File: config.mk
export PLATFORM = ihp-sg13g2
export DESIGN_NAME = uart_tx_arbiter
export DESIGN_NICKNAME = d
export VERILOG_FILES = /design/src/rtl/uart_tx_arbiter.sv
export SDC_FILE = /design/constraint.sdc
export NUM_CORES = 1
export LEC_CHECK = 0
export BUFFER_PORTS_ARGS = -buffer_cell sg13g2_buf_2
export CAP_MARGIN = 15
export CORE_AREA = 24 24 87 90
export DETAILED_ROUTE_END_ITERATION = 10
export DIE_AREA = 0 0 111 114
export PLACE_DENSITY = 0.75
export SYNTH_ARGS = -nofsm -noshare
export SYNTH_HDL_FRONTEND = slang
export SYNTH_SLANG_ARGS = --single-unit
export TNS_END_PERCENT = 5
File: constraint.sdc
create_clock -name clk -period 1.5 [get_ports clk]
set_input_delay 0.3 -clock clk [delete_from_list [all_inputs] [get_ports clk]]
set_output_delay 0.3 -clock clk [all_outputs]
set_load 0.02 [all_outputs]
File: src/rtl/uart_tx_arbiter.sv
// Round-robin arbiter in front of a single UART transmitter.
// A grant is held for a whole message, so messages from different
// requesters never interleave on the serial line. The grant is released
// when the requester marks a byte as last. When MAX_BURST is nonzero, the
// grant is also released after MAX_BURST bytes, so a requester that never
// sends last cannot starve the others. No byte is ever buffered.
//
// state  | meaning
// S_IDLE | no grant held; arbitrate among pending requesters
// S_BUSY | grant_id owns the transmitter until last or burst cap
module uart_tx_arbiter #(
  parameter int NUM_PORTS = 4,
  parameter int MAX_BURST = 16,
  localparam int ID_W = (NUM_PORTS > 1) ? $clog2(NUM_PORTS) : 1
) (
  input  logic                   clk,
  input  logic                   reset,
  input  logic [8*NUM_PORTS-1:0] in_data,
  input  logic [NUM_PORTS-1:0]   in_valid,
  input  logic [NUM_PORTS-1:0]   in_last,
  output logic [NUM_PORTS-1:0]   in_ready,
  output logic [7:0]             out_data,
  output logic                   out_valid,
  input  logic                   out_ready,
  output logic                   busy,
  output logic [ID_W-1:0]        grant_id
);

  localparam int BC_W = (MAX_BURST > 0) ? $clog2(MAX_BURST + 1) : 1;
  localparam logic [BC_W-1:0] BURST_LAST = BC_W'((MAX_BURST > 0) ? MAX_BURST - 1 : 0);
  localparam logic [ID_W-1:0] PTR_RST = ID_W'(NUM_PORTS - 1);

  localparam logic [0:0] S_IDLE = 1'b0;
  localparam logic [0:0] S_BUSY = 1'b1;

  logic [0:0]      state;
  logic [ID_W-1:0] ptr;
  logic [BC_W-1:0] burst_cnt;

  logic [7:0]      port_byte [NUM_PORTS];
  logic [ID_W-1:0] pick_id;
  logic            pick_ok;
  logic            xfer;
  logic            rel;
  logic            cap_hit;

  for (genvar p = 0; p < NUM_PORTS; p++) begin : g_bytes
    assign port_byte[p] = in_data[8*p+7:8*p];
  end

  // Round-robin pick: first valid port scanning ptr+1, ptr+2, ... with wrap
  always_comb begin
    int              idx_i;
    logic [ID_W-1:0] idx;
    pick_id = '0;
    pick_ok = 1'b0;
    idx_i   = 0;
    idx     = '0;
    for (int i = 1; i <= NUM_PORTS; i++) begin
      idx_i = int'(ptr) + i;
      if (idx_i >= NUM_PORTS) idx_i = idx_i - NUM_PORTS;
      idx = ID_W'(idx_i);
      if (!pick_ok && in_valid[idx]) begin
        pick_ok = 1'b1;
        pick_id = idx;
      end
    end
  end

  // Output mux from the registered grant; in_ready depends only on out_ready
  always_comb begin
    in_ready  = '0;
    out_data  = 8'h00;
    out_valid = 1'b0;
    busy      = (state == S_BUSY);
    if (state == S_BUSY) begin
      in_ready[grant_id] = out_ready;
      out_data           = port_byte[grant_id];
      out_valid          = in_valid[grant_id];
    end
  end

  // Transfer and release qualification; last and burst cap release once together
  always_comb begin
    xfer    = (state == S_BUSY) && in_valid[grant_id] && out_ready;
    cap_hit = (MAX_BURST != 0) && (burst_cnt == BURST_LAST);
    rel     = xfer && (in_last[grant_id] || cap_hit);
  end

  // Grant FSM, round-robin pointer and per-grant byte counter
  always_ff @(posedge clk) begin
    if (reset) begin
      state     <= S_IDLE;
      ptr       <= PTR_RST;
      grant_id  <= '0;
      burst_cnt <= '0;
    end else begin
      unique case (state)
        S_IDLE: begin
          if (pick_ok) begin
            state     <= S_BUSY;
            grant_id  <= pick_id;
            ptr       <= pick_id;
            burst_cnt <= '0;
          end
        end
        S_BUSY: begin
          if (rel) begin
            state     <= S_IDLE;
            grant_id  <= '0;
            burst_cnt <= '0;
          end else if (xfer && (burst_cnt != '1)) begin
            burst_cnt <= burst_cnt + 1'b1;
          end
        end
        default: state <= S_IDLE;
      endcase
    end
  end

endmodule

==> results_tabular.tex, run 1 <==
\begin{tabular}{lr}
\hline
Metric & Value \\
\hline
\multicolumn{2}{l}{\textbf{Outcome}} \\
Run status & completed \\
\multicolumn{2}{l}{\textbf{STA}} \\
Number of max-fanout violations in the final report & 0 \\
Number of slew-limit violations in the final report & 0 \\
Worst hold margin & between 0.3 and 0.4 ns \\
Number of endpoints with negative hold slack in the final report & 0 \\
Worst slew margin & around nine tenths \\
Final critical delay including setup and external delays & between 1 and 1.5 ns \\
Setup Skew & 0.003039 ns \\
Setup-violating endpoint count in the final report & 0 \\
Peak Freq & around 730 MHz \\
Slew at the pin closest to its max-slew limit & between 0.2 and 0.25 ns \\
Sum of negative setup slack & 0 ns \\
Final period utilization & between 90 and 100\% \\
RSZ-0062 raised after global routing & no \\
\multicolumn{2}{l}{\textbf{Floorplan}} \\
Vertical die dimension & approximately 110 um \\
Num ports & between 50 and 60 \\
Die boundary width & approximately 110 um \\
Initial Utilization & between 40\% and 50\% \\
Core box area & roughly 3800 sq um \\
Std-Cell Rows & 16 \\
Total die area & between 10,000 and 15,000 sq um \\
Num tapcells & 0 \\
\multicolumn{2}{l}{\textbf{Critical path}} \\
Startpoint-to-endpoint class of the critical path & reg2out \\
Worst Setup End Kind & primary output \\
R2r endpoint & burst\_cnt[3] \\
Reg-to-reg startpoint & grant\_id[1] \\
Critical path required time & 1.20 ns \\
FF-to-FF path depth & 5 \\
Highest-delay cell along the critical path & dfrbpq\_1 \\
Ordered cell list for the critical path & buf\_1 -> mux4\_1 -> and2\_1 -> buf\_2 \\
Worst setup path start & grant\_id[1] \\
Worst Setup EP & out\_data[6] \\
Kind of launch point of the worst setup path & flip-flop \\
Maximum fanout count along the critical path & 8 \\
Reg-to-reg slack, setup & 0.16 ns \\
Max stage delay on crit path & 0.32 ns \\
Crit path DAT & roughly 1.1 ns \\
\multicolumn{2}{l}{\textbf{Logic synthesis}} \\
Synthesized instance count & around 110 \\
Post-synthesis area per instance & around 16 sq um \\
Ys Warns & 1 \\
Unique cell type count in the Yosys netlist & 25 \\
Cell area after synthesis & between 1500 and 2000 sq um \\
Largest cells by area after synthesis & dfrbpq\_1 (29\%), mux4\_1 (23\%), and2\_1 (7.1\%) \\
Fraction of post-synthesis cell area in the top cell type by area & 29.35\% \\
Number of register bits inferred by synthesis & 10 \\
Sequential share of the synthesized area & 29.35\% \\
Cell accounting for the most synthesized area & dfrbpq\_1 \\
\multicolumn{2}{l}{\textbf{Pwr}} \\
Internal power component & roughly 550 uW \\
Worst-case vdd ir drop & roughly 0.0027 V \\
Logic gate share of total power & roughly 34\% \\
Power density over cell area & about 330 nW/um\^{}2 \\
Part of the power in the clock network & 13.1\% \\
Total net switching power & 185.1 uW \\
Switching Share & between 20\% and 30\% \\
Sequential share of power & a little over half \\
Leakage Power & between 100 and 150 nW \\
\multicolumn{2}{l}{\textbf{GRT}} \\
First-pass GRT wire length & between 7000 and 8000 um \\
Maximum number of pins on one net before global-route repair & 9 \\
GRT Total Usage & 5.267\% \\
Via count of the first global-routing pass & just over 1,000 \\
Grt ovf & 0 \\
Antenna violations before repair & 0 \\
\multicolumn{2}{l}{\textbf{Placement}} \\
Port Buffer Count & 58 \\
Final GP Congestion & 0.6223 \\
Half-perimeter wire length after placement & roughly 4200 um \\
\multicolumn{2}{l}{\textbf{Clock network}} \\
Clock latency on the worst-skew pair & approximately 0.16 ns \\
Clock tree from TritonCTS & done \\
Largest buffer count on any clock path & 2 \\
Post-CTS Hold Buffers & 0 \\
H-tree lvl count & 1 \\
Number of buffers created by CTS & 3 \\
\# Post-CTS Setup Buffers & 0 \\
Clock transition at the registers of the reported paths & approximately 0.060 ns \\
Cell at the root of the clock tree & buf\_2 \\
Clock tree sinks & 10 \\
\multicolumn{2}{l}{\textbf{Detailed routing}} \\
Pre-antenna DRT Iters & 4 \\
Routed wl Metal4 & around 54 um \\
Total via count in the routed design & 983 \\
Remaining antenna violation count & 0 \\
Drt via density & 5.585 \\
DRC violations left & 0 \\
Total Wirelength & roughly 4700 um \\
DRT Metal2 WL & roughly 2400 um \\
Drt first-iter violations & 68 \\
Routed length per instance & about 27 um \\
Metal3 Routed Length & 2257 um \\
\multicolumn{2}{l}{\textbf{Hold path}} \\
Min-Delay Path Class & in2reg \\
Hold path startpoint & reset \\
\multicolumn{2}{l}{\textbf{Final layout}} \\
Number of nets at the end of the flow & between 200 and 250 \\
Share of cells above drive strength 1 & a little over a third \\
Layout Area Growth over Synthesis & 35.11\% \\
Antenna fix cells & 0 \\
\multicolumn{2}{l}{\textbf{Run}} \\
Number of max-capacitance violations reported & 0 \\
\hline
\end{tabular}
## per-stage QoR
stage	power, mW	worst slack [ns]	utilization [%]	std cells	instance area, sq um
floorplan	0.5617	0.3098	-	115	1735
CTS	0.7397	0.1068	59.30	176	2255
global placement	0.6385	0.2068	58.54	173	2226
finish	0.7366	0.1223	59.30	176	2255
detailed placement	0.6452	0.1792	58.54	173	2226
global route	0.7724	0.02119	59.30	176	2255
## cell families (layout without fill, tap and decap cells)
logic type / count (synthesis) / after routing / synth area share, %
flip-flops: 10 / 10 / 29.35
multiplexers: 10 / 10 / 22.83
other: 1 / 10 / 0.4348
buffers and inverters: 13 / 74 / 6.848
AO/OA/AOI/OAI: 21 / 21 / 12.72
AND/OR/NAND/NOR: 51 / 51 / 27.83
## registers in the layout, indices dropped and copies added (netlist names)
register and cells:
busy 1, grant_id 2, burst_cnt 5, ptr 2
## cells in the mapped netlist
master and number:
a21o_1 1, a21oi_1 11, a221oi_1 3, a22oi_1 1
and2_1 13, and3_1 1, and4_1 1, buf_1 2
buf_2 1, buf_8 2, dfrbpq_1 10, inv_1 8
mux4_1 10, nand2_1 6, nand2b_1 3, nand3_1 2
nand3b_1 3, nor2_1 11, nor2b_1 4, nor3_1 4
nor3_2 1, o21ai_1 5, or2_1 1, or4_1 1
tiehi 1
## how the worst min path moves through the flow
| stage | slack, ns | cells past startpoint | to |
|---|---|---|---|
| after floorplan | 0.27 | 1 | burst_cnt[2] |
| after global placement | 0.30 | 1 | burst_cnt[2] |
| after detailed placement | 0.31 | 1 | burst_cnt[2] |
| after CTS | 0.31 | 2 | grant_id[1] |
| after global routing | 0.32 | 2 | burst_cnt[3] |
| final | 0.31 | 2 | grant_id[1] |
## routing by layer
layer | global-route usage (%) | vias to the layer above | part of all wire [%]
Metal1 | - | 529 | -
Metal2 | 13.31 | 441 | 51
Metal3 | 8.411 | 13 | 48
Metal4 | 0 | 0 | 1.1
Metal5 | 0 | - | 0
## layout make-up
type	instances	area (sq um)
clock buffers	3	27.22
fillers	215	1548
inverters	8	43.55
multi-input cells	82	1058
flip-flops and latches	10	489.9
tie cells	10	72.58
repair buffers	63	564.3
## critical path, delay by kind of cell, from the launching register on
kind	cells	cell delay, ns
buffers and inverters	2	0.34
multiplexers	1	0.18
AND/OR/NAND/NOR	1	0.08
flip-flops	1	0.32
## timing repair
action                                  4_1_cts  5_1_grt
resized for setup                             1        0
endpoints found under the hold margin         0        0
endpoints found under the setup margin        1        0
## power by group through the flow
stage | Combinational (mW) | Sequential [mW] | Clock (mW)
6_report | 0.252 | 0.388 | 0.0963
5_1_grt | 0.274 | 0.389 | 0.109
4_1_cts | 0.252 | 0.388 | 0.100
3_5_place_dp | 0.251 | 0.394 | 0
3_3_place_gp | 0.245 | 0.394 | 0
2_1_floorplan | 0.171 | 0.391 | 0
## cell usage in the layout, fill, tap and decap left out
cell type / netlist / routed
a22oi_1: 1 / 1
nor3_1: 4 / 4
nand3_1: 2 / 2
a221oi_1: 3 / 3
dfrbpq_1: 10 / 10
and4_1: 1 / 1
buf_2: 1 / 62
mux4_1: 10 / 10
nor3_2: 1 / 1
nand2_1: 6 / 6
a21oi_1: 11 / 11
nand3b_1: 3 / 3
buf_1: 2 / 4
or4_1: 1 / 1
nor2_1: 11 / 11
and3_1: 1 / 1
nor2b_1: 4 / 4
and2_1: 13 / 13
tiehi: 1 / 10
or2_1: 1 / 1
o21ai_1: 5 / 5
nand2b_1: 3 / 3
inv_1: 8 / 8
a21o_1: 1 / 1
Power figures use the tool's default switching activity.
==> inputs of run 2 (changes only) <==
PLACE_DENSITY = 0.73   (was 0.75)
==> results_tabular.tex, run 2 (synthesis results as in run 1) <==
\begin{tabular}{lr}
\hline
Metric & Value \\
\hline
\multicolumn{2}{l}{\textbf{Detailed routing}} \\
Total via count in the routed design & between 1,000 and 1,500 \\
Remaining antenna violation count & 0 \\
Pre-antenna DRT Iters & 4 \\
Routed length per instance & about 28 um \\
DRC violations left & 0 \\
Drt via density & about 5.7 \\
Drt first-iter violations & between 60 and 70 \\
Total Wirelength & approximately 5000 um \\
\multicolumn{2}{l}{\textbf{Critical path}} \\
Crit path DAT & 1.10 ns \\
Critical path required time & between 1 and 1.5 ns \\
FF-to-FF path depth & 6 \\
Maximum fanout count along the critical path & 7 \\
Reg-to-reg slack, setup & between 0.15 and 0.2 ns \\
Reg-to-reg startpoint & grant\_id[0] \\
Startpoint-to-endpoint class of the critical path & reg2out \\
Worst Setup End Kind & primary output \\
Kind of launch point of the worst setup path & flip-flop \\
R2r endpoint & burst\_cnt[3] \\
\multicolumn{2}{l}{\textbf{GRT}} \\
First-pass GRT wire length & between 7000 and 8000 um \\
GRT Total Usage & under 10\% \\
Maximum number of pins on one net before global-route repair & 9 \\
Antenna violations before repair & 0 \\
Via count of the first global-routing pass & 1,009 \\
Grt ovf & 0 \\
\multicolumn{2}{l}{\textbf{STA}} \\
Sum of negative setup slack & 0 ns \\
Final critical delay including setup and external delays & about 1.4 ns \\
RSZ-0062 raised after global routing & no \\
Final period utilization & about 93\% \\
Number of max-fanout violations in the final report & 0 \\
Slew at the pin closest to its max-slew limit & between 0.15 and 0.2 ns \\
Number of slew-limit violations in the final report & 0 \\
Setup Skew & around 0.0020 ns \\
Number of endpoints with negative hold slack in the final report & 0 \\
Worst slew margin & 92.26\% \\
Peak Freq & about 700 MHz \\
Final critical-path setup slack & 0.1020 ns \\
Setup-violating endpoint count in the final report & 0 \\
\multicolumn{2}{l}{\textbf{Placement}} \\
Half-perimeter wire length after placement & 4341 um \\
Final GP Congestion & around 0.63 \\
Port Buffer Count & 58 \\
Worst slack after detailed placement & 0.1840 ns \\
Inst Count DP & 174 \\
\multicolumn{2}{l}{\textbf{Floorplan}} \\
Vertical die dimension & 114 um \\
Die boundary width & 111 um \\
Total die area & 12,650 sq um \\
Core box area & between 3000 and 4000 sq um \\
Std-Cell Rows & 16 \\
Num tapcells & 0 \\
Initial Utilization & 43.89\% \\
Num ports & 59 \\
\multicolumn{2}{l}{\textbf{Clock network}} \\
H-tree lvl count & 1 \\
Clock latency on the worst-skew pair & around 0.16 ns \\
\# Post-CTS Setup Buffers & 0 \\
Largest buffer count on any clock path & 2 \\
Clock tree from TritonCTS & done \\
Cell at the root of the clock tree & buf\_2 \\
Post-CTS Hold Buffers & 0 \\
Number of buffers created by CTS & 3 \\
Clock tree sinks & 10 \\
Clock transition at the registers of the reported paths & approximately 0.06 ns \\
\multicolumn{2}{l}{\textbf{Run}} \\
Number of max-capacitance violations reported & 0 \\
\multicolumn{2}{l}{\textbf{Pwr}} \\
Worst-case vdd ir drop & between 0.003 and 0.004 V \\
PnR Total Power & around 740 uW \\
Leakage Power & around 100 nW \\
Power density over cell area & about 320 nW/um\^{}2 \\
\multicolumn{2}{l}{\textbf{Final layout}} \\
Commonest non-fill, non-tap cells in the layout & buf\_2 (63), and2\_1 (13), nor2\_1 (11), a21oi\_1 (11) \\
Max FFs per register & 5 \\
Most common cell after layout, fill and taps aside & buf\_2 \\
Fill cells & 228 \\
Final Instance Count excl. Fillers & $\sim$180 \\
Number of nets at the end of the flow & 222 \\
Top register by number of flip-flops & burst\_cnt \\
Biggest regs & burst\_cnt x5, grant\_id x2, ptr x2 \\
Share of cells above drive strength 1 & a little under two fifths \\
Antenna fix cells & 0 \\
Layout Area Growth over Synthesis & 36.09\% \\
\multicolumn{2}{l}{\textbf{Hold path}} \\
Hold path startpoint & burst\_cnt[2] \\
Hold Crit Endpoint & burst\_cnt[2] \\
Cell depth of the worst min-delay path & 1 \\
Min-Delay Path Class & reg2reg \\
\multicolumn{2}{l}{\textbf{Outcome}} \\
Run status & completed \\
\hline
\end{tabular}
## run 2: changes by cell type in the layout (fill, tap and decap cells not counted), sizes merged
cell	before	now
buf	66	67
## run 2: worst max path at each step
stage                           start          end  slack [ns]  depth (start not counted)
after floorplan           grant_id[0]  out_data[1]        0.31                          4
after global placement    grant_id[0]  out_data[3]        0.19                          5
after detailed placement  grant_id[0]  out_data[5]        0.18                          5
after CTS                 grant_id[0]  out_data[5]        0.03                          5
after global routing      grant_id[0]  out_data[4]        0.03                          5
final                     grant_id[0]  out_data[2]        0.10                          5
## run 2: power by group
| part | internal [mW] | switching, mW |
|---|---|---|
| clock network | 0.0398 | 0.0521 |
| logic | 0.141 | 0.118 |
| registers | 0.374 | 0.0133 |
## run 2: final cells by class
type                    instances  area (sq um)  area share [%]
tie cells                      10         72.58           3.195
repair buffers                 64         580.6           25.56
flip-flops and latches         10         489.9           21.57
inverters                       8         43.55           1.917
clock buffers                   3         27.22           1.198
multi-input cells              82          1058           46.57
## run 2: worst max-delay path, cell delays in order (launching register included)
cell and delay [ns]:
dfrbpq_1 0.23, buf_2 0.14, buf_4 0.15, mux4_1 0.23
and2_1 0.08, buf_2 0.10
## run 2: per-stage QoR
stage / area, sq um / hold slack (ns) / util [%]
after floorplan: 1735 / 0.2732 / -
after global placement: 2235 / 0.2954 / 58.78
after detailed placement: 2235 / 0.2950 / 58.78
after CTS: 2268 / 0.3140 / 59.64
after global routing: 2272 / 0.3246 / 59.73
final: 2272 / 0.3162 / 59.73
## run 2: repair_timing
item / in CTS / in global routing
resized for setup: 1 / 2
pin swaps: 0 / 0
setup endpoints to repair: 2 / 6
## run 2: routing by layer
layer   share of wire, %  wire length, um  global-route usage, %
Metal3                46             2275                  8.497
Metal5                 0                0                      0
Metal4               2.0              100                      0
Metal2                52             2552                  14.00
==> inputs of run 3 (changes only) <==
CELL_PAD_IN_SITES_DETAIL_PLACEMENT = 1   (was unset)
CELL_PAD_IN_SITES_GLOBAL_PLACEMENT = 2   (was unset)
CORE_AREA = unset   (was 24 24 87 90)
CORE_MARGIN = 24   (was unset)
CORE_UTILIZATION = 27   (was unset)
DIE_AREA = unset   (was 0 0 111 114)
PLACE_DENSITY = 0.78   (was 0.73)
==> results_tabular.tex, run 3 (synthesis results as in run 1) <==
\begin{tabular}{lr}
\hline
Metric & Value \\
\hline
\multicolumn{2}{l}{\textbf{Clock network}} \\
Clock latency on the worst-skew pair & 0.17 ns \\
Cell at the root of the clock tree & buf\_4 \\
\# Post-CTS Setup Buffers & 0 \\
Clock tree from TritonCTS & done \\
Clock transition at the registers of the reported paths & 0.04 ns \\
H-tree lvl count & 1 \\
Largest buffer count on any clock path & 2 \\
Clock tree sinks & 10 \\
Number of buffers created by CTS & 3 \\
\multicolumn{2}{l}{\textbf{Critical path}} \\
Max stage delay on crit path & $\sim$0.28 ns \\
Critical path required time & roughly 1.2 ns \\
Reg-to-reg startpoint & grant\_id[1] \\
Ordered cell list for the critical path & buf\_1 -> mux4\_1 -> and2\_1 -> buf\_2 \\
Kind of launch point of the worst setup path & flip-flop \\
Reg-to-reg slack, setup & between 0.2 and 0.3 ns \\
Highest-delay cell along the critical path & mux4\_1 \\
FF-to-FF path depth & 5 \\
Worst Setup End Kind & primary output \\
CP bufs+invs & 2 \\
R2r endpoint & burst\_cnt[3] \\
Crit path DAT & between 1 and 1.5 ns \\
Family with the most delay on the worst path & buffers and inverters \\
Startpoint-to-endpoint class of the critical path & reg2out \\
Maximum fanout count along the critical path & 5 \\
\multicolumn{2}{l}{\textbf{Final layout}} \\
Max FFs per register & 5 \\
Area used by multi-input combinational logic & $\sim$1100 sq um \\
Final Instance Count excl. Fillers & $\sim$180 \\
Share of cells above drive strength 1 & a little over a third \\
Layout Area Growth over Synthesis & 36.20\% \\
Area of all sequential standard cells & 489.9 sq um \\
Number of nets at the end of the flow & 221 \\
Biggest regs & burst\_cnt x5, grant\_id x2, ptr x2 \\
Most common cell after layout, fill and taps aside & buf\_2 \\
Antenna fix cells & 0 \\
Top register by number of flip-flops & burst\_cnt \\
Commonest non-fill, non-tap cells in the layout & buf\_2 (60), and2\_1 (13), nor2\_1 (11), a21oi\_1 (11) \\
Fill cells & 450 \\
\multicolumn{2}{l}{\textbf{STA}} \\
RSZ-0062 raised after global routing & no \\
Sum of negative setup slack & 0 ns \\
Final critical delay including setup and external delays & between 1 and 1.5 ns \\
Number of slew-limit violations in the final report & 0 \\
Worst slew margin & 91.54\% \\
Setup Skew & around 0.00054 ns \\
Worst hold margin & 0.3120 ns \\
Setup-violating endpoint count in the final report & 0 \\
Peak Freq & 695.3 MHz \\
Slew at the pin closest to its max-slew limit & 0.2121 ns \\
Number of max-fanout violations in the final report & 0 \\
Final period utilization & 95.88\% \\
Number of endpoints with negative hold slack in the final report & 0 \\
\multicolumn{2}{l}{\textbf{Detailed routing}} \\
Routed length per instance & 29.98 um \\
Drt via density & between 5 and 6 \\
Remaining antenna violation count & 0 \\
Routed wl Metal4 & about 62 um \\
Total Wirelength & 5276 um \\
Total via count in the routed design & between 900 and 1,000 \\
DRT Metal2 WL & 2411 um \\
Metal3 Routed Length & roughly 2800 um \\
Pre-antenna DRT Iters & 3 \\
Drt first-iter violations & 102 \\
DRC violations left & 0 \\
\multicolumn{2}{l}{\textbf{Hold path}} \\
Hold path startpoint & burst\_cnt[3] \\
Cell depth of the worst min-delay path & 2 \\
Hold Crit Endpoint & burst\_cnt[3] \\
Min-Delay Path Class & reg2reg \\
\multicolumn{2}{l}{\textbf{Floorplan}} \\
Std-Cell Rows & 20 \\
Initial Utilization & between 20\% and 30\% \\
Die boundary width & $\sim$130 um \\
Num ports & 59 \\
Vertical die dimension & approximately 130 um \\
Total die area & around 16,000 sq um \\
Core box area & about 6000 sq um \\
Num tapcells & 0 \\
\multicolumn{2}{l}{\textbf{GRT}} \\
Antenna violations before repair & 0 \\
Via count of the first global-routing pass & between 1,000 and 1,500 \\
First-pass GRT wire length & 7531 um \\
GRT Total Usage & around 4.3\% \\
Maximum number of pins on one net before global-route repair & 9 \\
Grt ovf & 0 \\
\multicolumn{2}{l}{\textbf{Pwr}} \\
Switching Share & between 20\% and 30\% \\
Total net switching power & approximately 190 uW \\
PnR Total Power & 778.0 uW \\
Sequential share of power & between 40\% and 50\% \\
Part of the power in the clock network & between 10\% and 20\% \\
Logic gate share of total power & around 33\% \\
Leakage Power & between 200 and 250 nW \\
Worst-case vdd ir drop & around 0.0019 V \\
Power density over cell area & approximately 340 nW/um\^{}2 \\
Internal power component & a little under 600 uW \\
\multicolumn{2}{l}{\textbf{Run}} \\
Number of max-capacitance violations reported & 0 \\
\multicolumn{2}{l}{\textbf{Placement}} \\
Port Buffer Count & 58 \\
Inst Count DP & approximately 170 \\
Final GP Congestion & $\sim$0.63 \\
Half-perimeter wire length after placement & between 4000 and 5000 um \\
\multicolumn{2}{l}{\textbf{Outcome}} \\
Run status & completed \\
\hline
\end{tabular}
## run 3: changes by cell type in the layout (fill, tap and decap cells not counted)
cell   delta
buf_4     +2
buf_2     -3
## run 3: area by class of cell
class | instances | share of cell area, %
multi-input cells | 82 | 46.53
repair buffers | 63 | 24.90
flip-flops and latches | 10 | 21.55
tie cells | 10 | 3.192
clock buffers | 3 | 1.915
inverters | 8 | 1.915
## run 3: metrics by stage
step | cell area (sq um) | util [%] | setup slack (ns)
after floorplan | 1735 | - | 0.3098
after global placement | 2226 | 37.64 | 0.1980
after detailed placement | 2226 | 37.64 | 0.2050
after CTS | 2270 | 38.37 | 0.02029
after global routing | 2273 | 38.44 | 0.01864
final | 2273 | 38.44 | 0.06185
## run 3: power groups by stage
stage	clock network (mW)	logic (mW)	registers [mW]
after floorplan	0	0.171	0.391
after global placement	0	0.252	0.392
after detailed placement	0	0.257	0.392
after CTS	0.140	0.258	0.388
after global routing	0.152	0.278	0.388
final	0.133	0.257	0.388
## run 3: what timing repair did
action | in CTS | in global routing
endpoints found under the setup margin | 0 | 6
hold buffers | 0 | 0
endpoints found under the hold margin | 0 | 0
gates resized for setup | 0 | 2
## run 3: how the worst max path moves through the flow
stage                startpoint      endpoint  slack [ns]  cells past startpoint
detailed placement   in_last[3]  burst_cnt[3]        0.20                      6
finish              grant_id[0]   out_data[7]        0.06                      4
CTS                 grant_id[1]   out_data[5]        0.02                      5
floorplan           grant_id[0]   out_data[1]        0.31                      4
global route        grant_id[0]   out_data[7]        0.02                      4
global placement     in_last[3]  burst_cnt[3]        0.20                      6
## run 3: tightest hold or removal path: cells and delay by family (launching register included)
family / cells / cell delay [ns]
flops: 1 / 0.19
compound gates: 1 / 0.05
simple gates: 1 / 0.04
## run 3: routing by layer
| layer | GRT usage (%) | vias to the layer above | part of all wire [%] |
|---|---|---|---|
| Metal3 | 7.615 | 8 | 53 |
| Metal2 | 9.956 | 436 | 46 |
| Metal1 | - | 532 | - |
| Metal4 | 0 | 0 | 1.2 |
| Metal5 | 0 | - | 0 |
